## src/rtl/baccarat_sequencer.sv

```systemverilog
// Baccarat game controller: deals the four opening cards, applies the
// player and banker third-card rules to the datapath feedback, and
// reports the winner once the hand is complete.
module baccarat_sequencer (
   input  logic       slow_clock,
   input  logic       resetb,
   input  logic [3:0] pscore,
   input  logic [3:0] dscore,
   input  logic [3:0] pcard3,
   output logic       load_pcard1,
   output logic       load_pcard2,
   output logic       load_pcard3,
   output logic       load_dcard1,
   output logic       load_dcard2,
   output logic       load_dcard3,
   output logic       player_win_light,
   output logic       dealer_win_light,
   output logic       hand_done
);

   localparam logic [3:0] DEAL_P1   = 4'd0;
   localparam logic [3:0] DEAL_D1   = 4'd1;
   localparam logic [3:0] DEAL_P2   = 4'd2;
   localparam logic [3:0] DEAL_D2   = 4'd3;
   localparam logic [3:0] EVAL      = 4'd4;
   localparam logic [3:0] DRAW_P3   = 4'd5;
   localparam logic [3:0] BANK_EVAL = 4'd6;
   localparam logic [3:0] DRAW_D3   = 4'd7;
   localparam logic [3:0] RESULT    = 4'd8;

   logic [3:0] r_state;
   logic [3:0] w_next;
   logic [3:0] w_v;
   logic       w_natural;
   logic       w_bankDraw;

   // Face cards and tens count zero toward the banker decision.
   assign w_v       = ((pcard3 >= 4'd1) && (pcard3 <= 4'd9)) ? pcard3 : 4'd0;
   assign w_natural = (pscore >= 4'd8) || (dscore >= 4'd8);

   // Banker third-card table; an out-of-range banker score stands like a 7.
   always_comb begin
      w_bankDraw = 1'b0;
      case (dscore)
         4'd0, 4'd1, 4'd2: w_bankDraw = 1'b1;
         4'd3:             w_bankDraw = (w_v != 4'd8);
         4'd4:             w_bankDraw = (w_v >= 4'd2) && (w_v <= 4'd7);
         4'd5:             w_bankDraw = (w_v >= 4'd4) && (w_v <= 4'd7);
         4'd6:             w_bankDraw = (w_v >= 4'd6) && (w_v <= 4'd7);
         default:          w_bankDraw = 1'b0;
      endcase
   end

   // Next-state logic; unused encodings fall back to the start of a hand.
   always_comb begin
      w_next = DEAL_P1;
      case (r_state)
         DEAL_P1:   w_next = DEAL_D1;
         DEAL_D1:   w_next = DEAL_P2;
         DEAL_P2:   w_next = DEAL_D2;
         DEAL_D2:   w_next = EVAL;
         EVAL: begin
            if (w_natural)
               w_next = RESULT;
            else if (pscore <= 4'd5)
               w_next = DRAW_P3;
            else if (dscore <= 4'd5)
               w_next = DRAW_D3;
            else
               w_next = RESULT;
         end
         DRAW_P3:   w_next = BANK_EVAL;
         BANK_EVAL: w_next = w_bankDraw ? DRAW_D3 : RESULT;
         DRAW_D3:   w_next = RESULT;
         RESULT:    w_next = RESULT;
         default:   w_next = DEAL_P1;
      endcase
   end

   // State register; reset aborts any hand in progress immediately.
   always_ff @(posedge slow_clock or negedge resetb) begin
      if (!resetb)
         r_state <= DEAL_P1;
      else
         r_state <= w_next;
   end

   assign load_pcard1 = (r_state == DEAL_P1);
   assign load_dcard1 = (r_state == DEAL_D1);
   assign load_pcard2 = (r_state == DEAL_P2);
   assign load_dcard2 = (r_state == DEAL_D2);
   assign load_pcard3 = (r_state == DRAW_P3);
   assign load_dcard3 = (r_state == DRAW_D3);

   assign hand_done        = (r_state == RESULT);
   assign player_win_light = hand_done && (pscore >= dscore);
   assign dealer_win_light = hand_done && (dscore >= pscore);

endmodule

```

## config.mk

```make
export PLATFORM = asap7
export DESIGN_NAME = baccarat_sequencer
export DESIGN_NICKNAME = d
export VERILOG_FILES = /design/src/rtl/baccarat_sequencer.sv
export SDC_FILE = /design/constraint.sdc
export NUM_CORES = 1
export LEC_CHECK = 0
export BUFFER_PORTS_ARGS = -buffer_cell BUFx2_ASAP7_75t_R
export CORE_AREA = 1 1 5.1 5.3
export CORNER = BC
export CTS_BUF_LIST = BUFx4_ASAP7_75t_R BUFx8_ASAP7_75t_R BUFx16f_ASAP7_75t_R
export DETAILED_ROUTE_END_ITERATION = 16
export DIE_AREA = 0 0 6.1 6.3
export PLACE_DENSITY = 0.8
export SLEW_MARGIN = 20
export SYNTH_ARGS = -nofsm -noshare
export SYNTH_HDL_FRONTEND = slang
export SYNTH_SLANG_ARGS = --single-unit
```

## constraint.sdc

```tcl
# times in ps, capacitances in fF
create_clock -name slow_clock -period 260 [get_ports slow_clock]
set_input_delay 52 -clock slow_clock [delete_from_list [all_inputs] [get_ports slow_clock]]
set_output_delay 52 -clock slow_clock [all_outputs]
set_load 1 [all_outputs]
```

== After elaboration in Yosys (flattened, before gate mapping) ==
Index checks and enable logic that the tools add are counted.

* Bits in registers: 4
* Input bits: 14
* Output and inout bits: 9
* Word-level logic and storage cells: 46

* Order comparisons: 12
* Equality and inequality tests: 15
* Muxes and demuxes: 7
* Reductions and logical operators: 11

{| class="wikitable"
|+ Operator list
! cell !! number
|-
| $pmux W4 S8 || 1
|-
| $eq A4 B3 Y1 const B || 7
|-
| $mux W4 || 5
|-
| $eq A4 B2 Y1 const B || 4
|-
| $le A4 B3 Y1 const B || 3
|-
| $eq A4 B1 Y1 const B || 2
|-
| $ge A4 B3 Y1 const B || 2
|-
| $ge A4 B4 Y1 || 2
|-
| $ge A4 B4 Y1 const B || 2
|-
| $logic_not A4 Y1 || 2
|-
| $logic_and A1 B1 Y1 || 6
|-
| $pmux W1 S5 || 1
|-
| $eq A4 B4 Y1 const B || 1
|-
| $ge A4 B1 Y1 const B || 1
|-
| $ge A4 B2 Y1 const B || 1
|-
| $le A4 B4 Y1 const B || 1
|-
| $ne A4 B4 Y1 const B || 1
|-
| $reduce_or A3 Y1 || 1
|-
| $reduce_or A2 Y1 || 1
|-
| $logic_or A1 B1 Y1 || 1
|}

== Depth between registers and ports, before layout ==
Gate-level depths: netlist of run 1.

* Depth after elaboration: 8
* Depth in mapped cells: 5
* Gate-level depth less buffers: 5

== Least setup slack after synthesis of run 1 ==
No wires, ideal clock.

* Kind: input-to-output
* Start point: input port pscore[2]
* End point: output port player_win_light
* Arrival: 131.1 ps
* Required time: 208.0 ps
* Setup slack: 76.9 ps
* Stages: 5
* Buffers on the path: 0
* Cell sequence: INVx1 OA211x2 AO221x1 MAJx2 NOR2x1

* Word-level cells in the longest chain between the ends: 2

{| class="wikitable"
|+ Ends and longest elaborated chain
! element !! line !! text
|-
| start: declaration || 7 || <nowiki>input logic [3:0] pscore,</nowiki>
|-
| $ge A4 B4 Y1 || 96 || <nowiki>assign player_win_light = hand_done && (pscore >= dscore);</nowiki>
|-
| $logic_and A1 B1 Y1 || 96 ||
|-
| end: declaration || 16 || <nowiki>output logic player_win_light,</nowiki>
|}

Every way passes these cells.

== Worst setup path after layout of run 1 ==
* Start point: register r_state[0]
* End point: output port player_win_light

* Word-level cells in the longest chain between the ends: 2

{| class="wikitable"
|+ Ends and longest elaborated chain
! element !! line !! text
|-
| start: declaration || 31 || <nowiki>logic [3:0] r_state;</nowiki>
|-
| start signal: assignment || 85 || <nowiki>r_state <= w_next;</nowiki>
|-
| $eq A4 B4 Y1 || 95 || <nowiki>assign hand_done = (r_state == RESULT);</nowiki>
|-
| $logic_and A1 B1 Y1 || 96 ||
|}

Every way passes these cells.

==> results of run 1 <==
==> path summary, 6_finish.rpt <==
kind                            start               end  slack, ps
setup reg to reg           r_state[0]        r_state[3]        119
max in group asynchronous      resetb        r_state[3]        237
hold reg to reg            r_state[0]        r_state[0]         64
min in group slow_clock     dscore[3]        r_state[3]         46
hold / removal                 resetb        r_state[1]         13
setup / recovery           r_state[0]  player_win_light         40
==> layer usage <==
layer	track usage (%)	part of all wire (%)	wire length [um]	vias to the layer above
M4	3.10	14	18	10
M2	9.25	36	47	287
M5	2.07	4.5	6	0
M6	0	0	0	0
M1	-	-	-	267
M7	0	0	0	-
M3	8.38	45	60	30
==> Yosys cell counts <==
library cell / instances
AND4x2: 1
OA211x2: 1
INVx1: 11
BUFx2: 1
OA22x2: 1
OA31x2: 1
AO221x1: 1
OR3x1: 3
NOR2x1: 2
MAJx2: 3
AND2x4: 2
AND5x1: 1
AO221x2: 1
OA21x2: 2
OR4x1: 1
AND3x2: 2
AND3x1: 6
AND2x2: 7
OR2x2: 3
TIEHIx1: 1
INVx2: 2
AO21x2: 1
OAI21x1: 1
DFFASRHQNx1: 4
AOI211x1: 2
NOR3x1: 2
==> where the power goes <==
| part | leakage (uW) | switching (uW) | total [uW] | internal (uW) |
|---|---|---|---|---|
| Sequential | 0.000447 | 18.3 | 57.3 | 39.0 |
| Combinational | 0.00509 | 57.5 | 134 | 76.5 |
| Clock | 0.000228 | 8.62 | 35.9 | 27.3 |
| Total | 0.00577 | 84.4 | 227 | 143 |
==> through the flow <==
step | total power (uW) | util [%] | instance area (um2) | std cells
after global placement | 192 | 59.2 | 9.71 | 117
after CTS | 229 | 61.1 | 10.0 | 120
final | 227 | 61.1 | 10.0 | 120
after detailed placement | 192 | 59.2 | 9.71 | 117
after floorplan | 159 | - | 7.30 | 66
after global routing | 237 | 61.1 | 10.0 | 120
==> layout make-up <==
class / instances / area [um2] / share of cell area, %
clock buffers: 3 / 0.306 / 3.06
inverters: 13 / 0.598 / 5.97
multi-input cells: 44 / 4.94 / 49.3
flip-flops and latches: 4 / 1.52 / 15.1
well taps: 30 / 0.875 / 8.73
tie cells: 4 / 0.175 / 1.75
repair buffers: 22 / 1.60 / 16.0
==> cells by family after synthesis <==
group,Yosys count,synth area share [%]
AND/OR/NAND/NOR,30,41.7
other,1,0.610
buffers and inverters,14,9.35
adder cells (fa/ha/maj),3,5.49
AO/OA/AOI/OAI,11,21.7
flip-flops,4,21.1
==> layout by cell type (no fill, tap or decap) <==
master	instances
AND2x2	7
AND2x4	2
AND3x1	6
AND3x2	2
AND4x2	1
AND5x1	1
AO21x2	1
AO221x1	1
AO221x2	1
AOI211x1	2
BUFx2	22
BUFx4	3
DFFASRHQNx1	4
INVx1	11
INVx2	2
MAJx2	3
NOR2x1	2
NOR3x1	2
OA211x2	1
OA21x2	2
OA22x2	1
OA31x2	1
OAI21x1	1
OR2x2	3
OR3x1	3
OR4x1	1
TIEHIx1	4
==> worst max-delay path, stage by stage, from the launching register on <==
cell,delay [ps]
DFFASRHQNx1,54
AND2x4,22
AND3x1,26
INVx1,10
NOR2x1,8
BUFx2,13
==> results.cfg, run 1 <==
[clock_network]
postCtsSetupRepairBufs = 0
insertion_delay_ps = 33
post_cts_resize_count = 0
h-tree-depth = 1
ctsHoldBuffers = 0
clock-root-buffer = BUFx4
clk_pin_slew_worst_paths_ps = 7
numClockSinks = 4
cts_buffer_depth = 2
cts_tree = done
numCtsBuffers = 3

[final_layout]
antenna_cells = 0
largest_register = r_state
final.fill_count = 103
final_nets = 106
reg_top3 = r_state x4
area_growth_pct = 39.6
largest_register_ffs = 4
drive_gt1_share_pct = 57.8

[global_route]
grt_use_total_pct = 4.60
grt_pass1_vias = 591
grt_first_pass_wirelength_um = 234
grt_max_degree = 8
overflow = 0

[die]
die_w_um = 6.10
die_y_um = 6.30
start_util_pct = 43.7
row_count = 15
dieArea_um2 = 38.4
coreArea_um2 = 16.4
io_pins = 23

[yosys]
synth_cells = 63
synth_top_area_share_pct = 21.1
synthTopCellsByArea = DFFASRHQNx1, AND2x2, AND3x1
yosys.cell_types.count = 26
yosys.area.top_type = DFFASRHQNx1
syn_avg_cell_area_um2 = 0.114
yosysWarnings = 1
synth.ff_latch_count = 4
syn_area_um2 = 7.17
ys_seq_area_share_pct = 21.1

[sta]
worst_pin_slew_ps = 42.2
fin_setup_tns_ps = 0
fin_skew_ps = 0.419
fmax_mhz = 4550
rsz0062_at_grt = no
timing.final.ws_setup_ps = 40.1
period_minus_slack_ps = 220
hold_violations = 0
relSlewSlack_pct = 86.8
finalCritPeriodShare_pct = 84.6
setup_viol = 0
hold_ws_ps = 13.5
maxSlewViolCount = 0

[placed_design]
pre_cts_ws_ps = 47.5
dp.final_hpwl_um = 116
gp_congestion = 0.475
port_buffers = 22

[worst_hold_path]
hp-class = primary input to async pin

[route]
ant_nets = 0
wl_um = 132
dr.pass1.iters = 4
drtIter0Drc = 13
wl_per_cell_um = 1.10
num_vias = 594
drc_errors = 0
via_per_inst = 4.95

[power_and_ir_drop]
p_per_area_nw_per_um2 = 22700
vdd_drop_max_v = 0.00553
leakagePower_uw = 0.00577

[status]
status = finished clean

[worst_setup_path]
required_ps = 208
crit_type = flop to primary output
worstSetupStartpointType = flop
crit_fanout = 6
r2r_cells = 4
worstSetupEndpointType = primary output
arrival_ps = 168

[flow_run]
drv_cap = 0
Note: power is estimated with default switching activity, not from simulation.
==> inputs of run 2 (changes only) <==
- CORE_AREA: 1 1 5.1 5.3 -> unset
- CORE_MARGIN: unset -> 1
- CORE_UTILIZATION: unset -> 43
- DIE_AREA: 0 0 6.1 6.3 -> unset
- PLACE_DENSITY: 0.8 -> 0.81
- clock period: 260 -> 200 ps (I/O delays scaled with it)
==> run 2 against run 1 <==
  * Hold slack got worse by 12 ps
  * Utilization is 5.2 points higher
  * Critical path depth unchanged
  * Design area is 1.3% higher
  * Clock power rose by 31%
  * Sequential share of layout area fell by 0.20 points
  * Combinational power rose by 48%
  * Die area is 3.7% lower
  * Sequential power increased by 14%
  * Critical path type unchanged
  * Critical endpoint unchanged
  * Largest cell class unchanged
==> results.cfg, run 2 (synthesis results as in run 1) <==
[status]
status = finished clean

[worst_setup_path]
r2r_cells = 4
crit_start = r_state[3]
worstSetupEndpointType = primary output
crit_fanout = 4
timing.rr.end = r_state[0]
reg2reg_from = r_state[2]
required_ps = 160
arrival_ps = 155
worstSetupStartpointType = flop
crit_type = flop to primary output
rrSetupSlack_ps = 59

[final_layout]
reg_top3 = r_state x4
final-instance-count-excl-fill = 120
antenna_cells = 0
area_growth_pct = 41.5
final_nets = 108
final_common_cell = BUFx2
layout_common_cells = BUFx2, INVx1, AND2x2
drive_gt1_share_pct = 59.8
largest_register = r_state
largest_register_ffs = 4

[sta]
worst_pin_slew_ps = 41.6
hold_violations = 0
rsz0062_at_grt = no
maxSlewViolCount = 0
period_minus_slack_ps = 195
relSlewSlack_pct = 87.0
fmax_mhz = 5140
fin_setup_tns_ps = 0
fin_skew_ps = 0.532
setup_viol = 0
finalCritPeriodShare_pct = 97.3

[clock_network]
post_cts_resize_count = 0
numCtsBuffers = 3
h-tree-depth = 1
clock-root-buffer = BUFx4
insertion_delay_ps = 33
ctsHoldBuffers = 0
cts_buffer_depth = 2
clk_pin_slew_worst_paths_ps = 7
postCtsSetupRepairBufs = 0
cts_tree = done
numClockSinks = 4

[route]
drtIter0Drc = 9
drc_errors = 0
via_per_inst = 5.46
maxUsedRoutingLayer = M5
wl_per_cell_um = 1.22
wl_m4_um = 18
wl_um = 146
ant_nets = 0
dr.pass1.iters = 2
wl_m3_um = 75
drt-m2-wl_um = 47
num_vias = 655

[die]
start_util_pct = 46.9
dieArea_um2 = 37.0
io_pins = 23
coreArea_um2 = 15.3
die_y_um = 6.08
row_count = 14
die_w_um = 6.08

[placed_design]
gp_congestion = 0.474
dp.cells = 117
port_buffers = 22
dp.final_hpwl_um = 128

[worst_hold_path]
hp-class = primary input to async pin

[global_route]
grt_first_pass_wirelength_um = 247
overflow = 0
grt_max_degree = 8
grt_pass1_vias = 630
grt_use_total_pct = 5.34

[power_and_ir_drop]
p_per_area_nw_per_um2 = 30600
leakagePower_uw = 0.00593
vdd_drop_max_v = 0.00862

[flow_run]
drv_cap = 0
## run 2: routing by layer
metal | vias up | track usage, %
M7 | - | 0
M6 | 0 | 0
M5 | 0 | 1.58
M4 | 9 | 3.90
M3 | 39 | 11.6
M2 | 336 | 8.95
M1 | 271 | -
## run 2: cell type report
type | instances | area [um2]
flip-flops and latches | 4 | 1.52
fillers | 98 | 5.16
well taps | 28 | 0.816
inverters | 13 | 0.598
tie cells | 4 | 0.175
clock buffers | 3 | 0.306
multi-input cells | 44 | 4.96
repair buffers | 24 | 1.78
## run 2: per-stage QoR
stage	instance area, um2	worst slack [ps]	util, %	power [uW]	hold WS [ps]
floorplan	7.30	37.0	-	207	23.1
global placement	9.83	13.3	64.2	260	36.8
detailed placement	9.83	12.1	64.2	263	37.7
CTS	10.1	2.92	66.2	311	1.28
global route	10.1	1.20	66.3	322	0.901
finish	10.1	5.46	66.3	310	1.28
## run 2: worst max-delay path, stage by stage (launching register included)
cell         delay, ps
DFFASRHQNx1         49
INVx1               15
AND3x2              27
INVx1                8
NOR2x1               8
BUFx2               13
## run 2: how the worst max path moves through the flow
stage	end	slack, ps	cells after the start
after CTS	player_win_light	3	5
after global routing	player_win_light	1	5
final	player_win_light	5	5
after floorplan	player_win_light	37	5
after detailed placement	player_win_light	12	7
after global placement	player_win_light	13	7
## run 2: power breakdown
| part | internal, uW | switching, uW |
|---|---|---|
| registers | 50.6 | 14.7 |
| logic | 110 | 88.1 |
| clock network | 35.5 | 11.7 |
==> inputs of run 3 (changes only) <==
- BUFFER_PORTS_ARGS: -buffer_cell BUFx2_ASAP7_75t_R -> unset
- CORE_AREA: unset -> 1 1 5.1 5.3
- CORE_MARGIN: 1 -> unset
- CORE_UTILIZATION: 43 -> unset
- DIE_AREA: unset -> 0 0 6.1 6.3
- DONT_BUFFER_PORTS: unset -> 1
- PLACE_DENSITY: 0.81 -> 0.69
==> run 3 against run 2 <==
  * Die area is 3.8% higher
  * Sequential share of layout area is 2.6 points higher
  * Routed wire length is 6.8% lower
  * Power is 10% lower
  * Critical endpoint unchanged
  * Via count is 12% lower
  * Worst setup slack better by 4.7 ps
  * Clock power hardly changed
  * Sequential power is 4.9% higher
  * Global-route usage is 0.70 points lower
  * Critical path depth is 1 lower
  * Utilization is 13 points lower
==> results.cfg, run 3 (synthesis results as in run 1) <==
[sta]
fmax_mhz = 5270
worst_pin_slew_ps = 39.8
maxSlewViolCount = 0
finalCritPeriodShare_pct = 94.9
rsz0062_at_grt = no
fin_skew_ps = 0.451
fin_setup_tns_ps = 0
hold_violations = 0
relSlewSlack_pct = 87.6
period_minus_slack_ps = 190
hold_ws_ps = 1.18
setup_viol = 0
timing.final.ws_setup_ps = 10.2

[die]
dieArea_um2 = 38.4
io_pins = 23
row_count = 15
die_y_um = 6.30
coreArea_um2 = 16.4
die_w_um = 6.10
start_util_pct = 43.7

[placed_design]
place_area_um2 = 8.11
port_buffers = 0
pre_cts_ws_ps = 36.0
gp_congestion = 0.459
dp.final_hpwl_um = 117

[power_and_ir_drop]
power.total_uw = 278
p_per_area_nw_per_um2 = 32100
leakagePower_uw = 0.00485
vdd_drop_max_v = 0.00826

[final_layout]
area_growth_pct = 20.7
largest_register = r_state
drive_gt1_share_pct = 46.5
final_common_cell = INVx1
multiInputGateArea_um2 = 4.94
regArea_um2 = 1.52
antenna_cells = 0
layout_common_cells = INVx1, AND2x2, AND3x1
final.fill_count = 112
reg_top3 = r_state x4
fin_area_um2 = 8.66
largest_register_ffs = 4
final_nets = 87

[clock_network]
clock-root-buffer = BUFx4
h-tree-depth = 1
cts_buffer_depth = 2
cts_tree = done
insertion_delay_ps = 33
clk_pin_slew_worst_paths_ps = 7
numCtsBuffers = 3
numClockSinks = 4
post_cts_resize_count = 0

[worst_setup_path]
arrival_ps = 150
crit_start = r_state[1]
crit_fanout = 5
crit_type = flop to primary output
reg2reg_from = r_state[1]
worstSetupEndpointType = primary output
required_ps = 160
worstSetupStartpointType = flop

[global_route]
grt_use_total_pct = 4.64
grt_max_degree = 8
overflow = 0
grt_pass1_vias = 587
grt_first_pass_wirelength_um = 228

[route]
via_per_inst = 5.72
drc_errors = 0
drtIter0Drc = 11
wl_per_cell_um = 1.35
ant_nets = 0
wl_um = 136
dr.pass1.iters = 2
num_vias = 578

[flow_run]
drv_cap = 0

[worst_hold_path]
hp-class = primary input to async pin

[status]
status = finished clean
-- run 3: worst paths after layout --
path / cells after the start / slack (ps) / endpoint
min reg2reg: 1 / 57 / r_state[0]
min: 1 / 1 / r_state[0]
min in group slow_clock: 2 / 17 / r_state[3]
max in group asynchronous: 1 / 189 / r_state[2]
max reg2reg: 5 / 54 / r_state[3]
max: 4 / 10 / player_win_light
-- run 3: worst max-delay path, stage by stage, from the launching register on --
cell and delay, ps:
DFFASRHQNx1 49, AND2x4 19, AND3x1 28, INVx1 10, NOR2x1 10
-- run 3: layout make-up --
type	count	area share, %
clock buffers	3	3.54
inverters	13	6.90
multi-input cells	44	57.1
flip-flops and latches	4	17.5
well taps	30	10.1
tie cells	4	2.02
repair buffers	3	2.86
-- run 3: what timing repair did --
item	4_1_cts	5_1_grt
endpoints found under the setup margin	0	2
hold buffers	1	0
endpoints found under the hold margin	4	0
setup buffers	0	2
-- run 3: per-layer routing --
metal  GRT usage [%]  up-vias  wire length, um
M7                 0        -                0
M5              3.59        0               17
M6                 0        0                0
M4              2.29       24               16
M1                 -      229                -
M3              8.46       48               63
M2              8.65      277               39
-- run 3: metrics by stage --
step                      std cells  util [%]
after floorplan                  66         -
after global placement           95      49.4
after detailed placement         95      49.4
after CTS                        99      51.7
after global routing            101      52.8
final                           101      52.8
-- run 3: where the power goes --
group	internal (uW)	switching [uW]
registers	50.6	17.9
clock network	35.5	11.6
logic	87.5	74.9
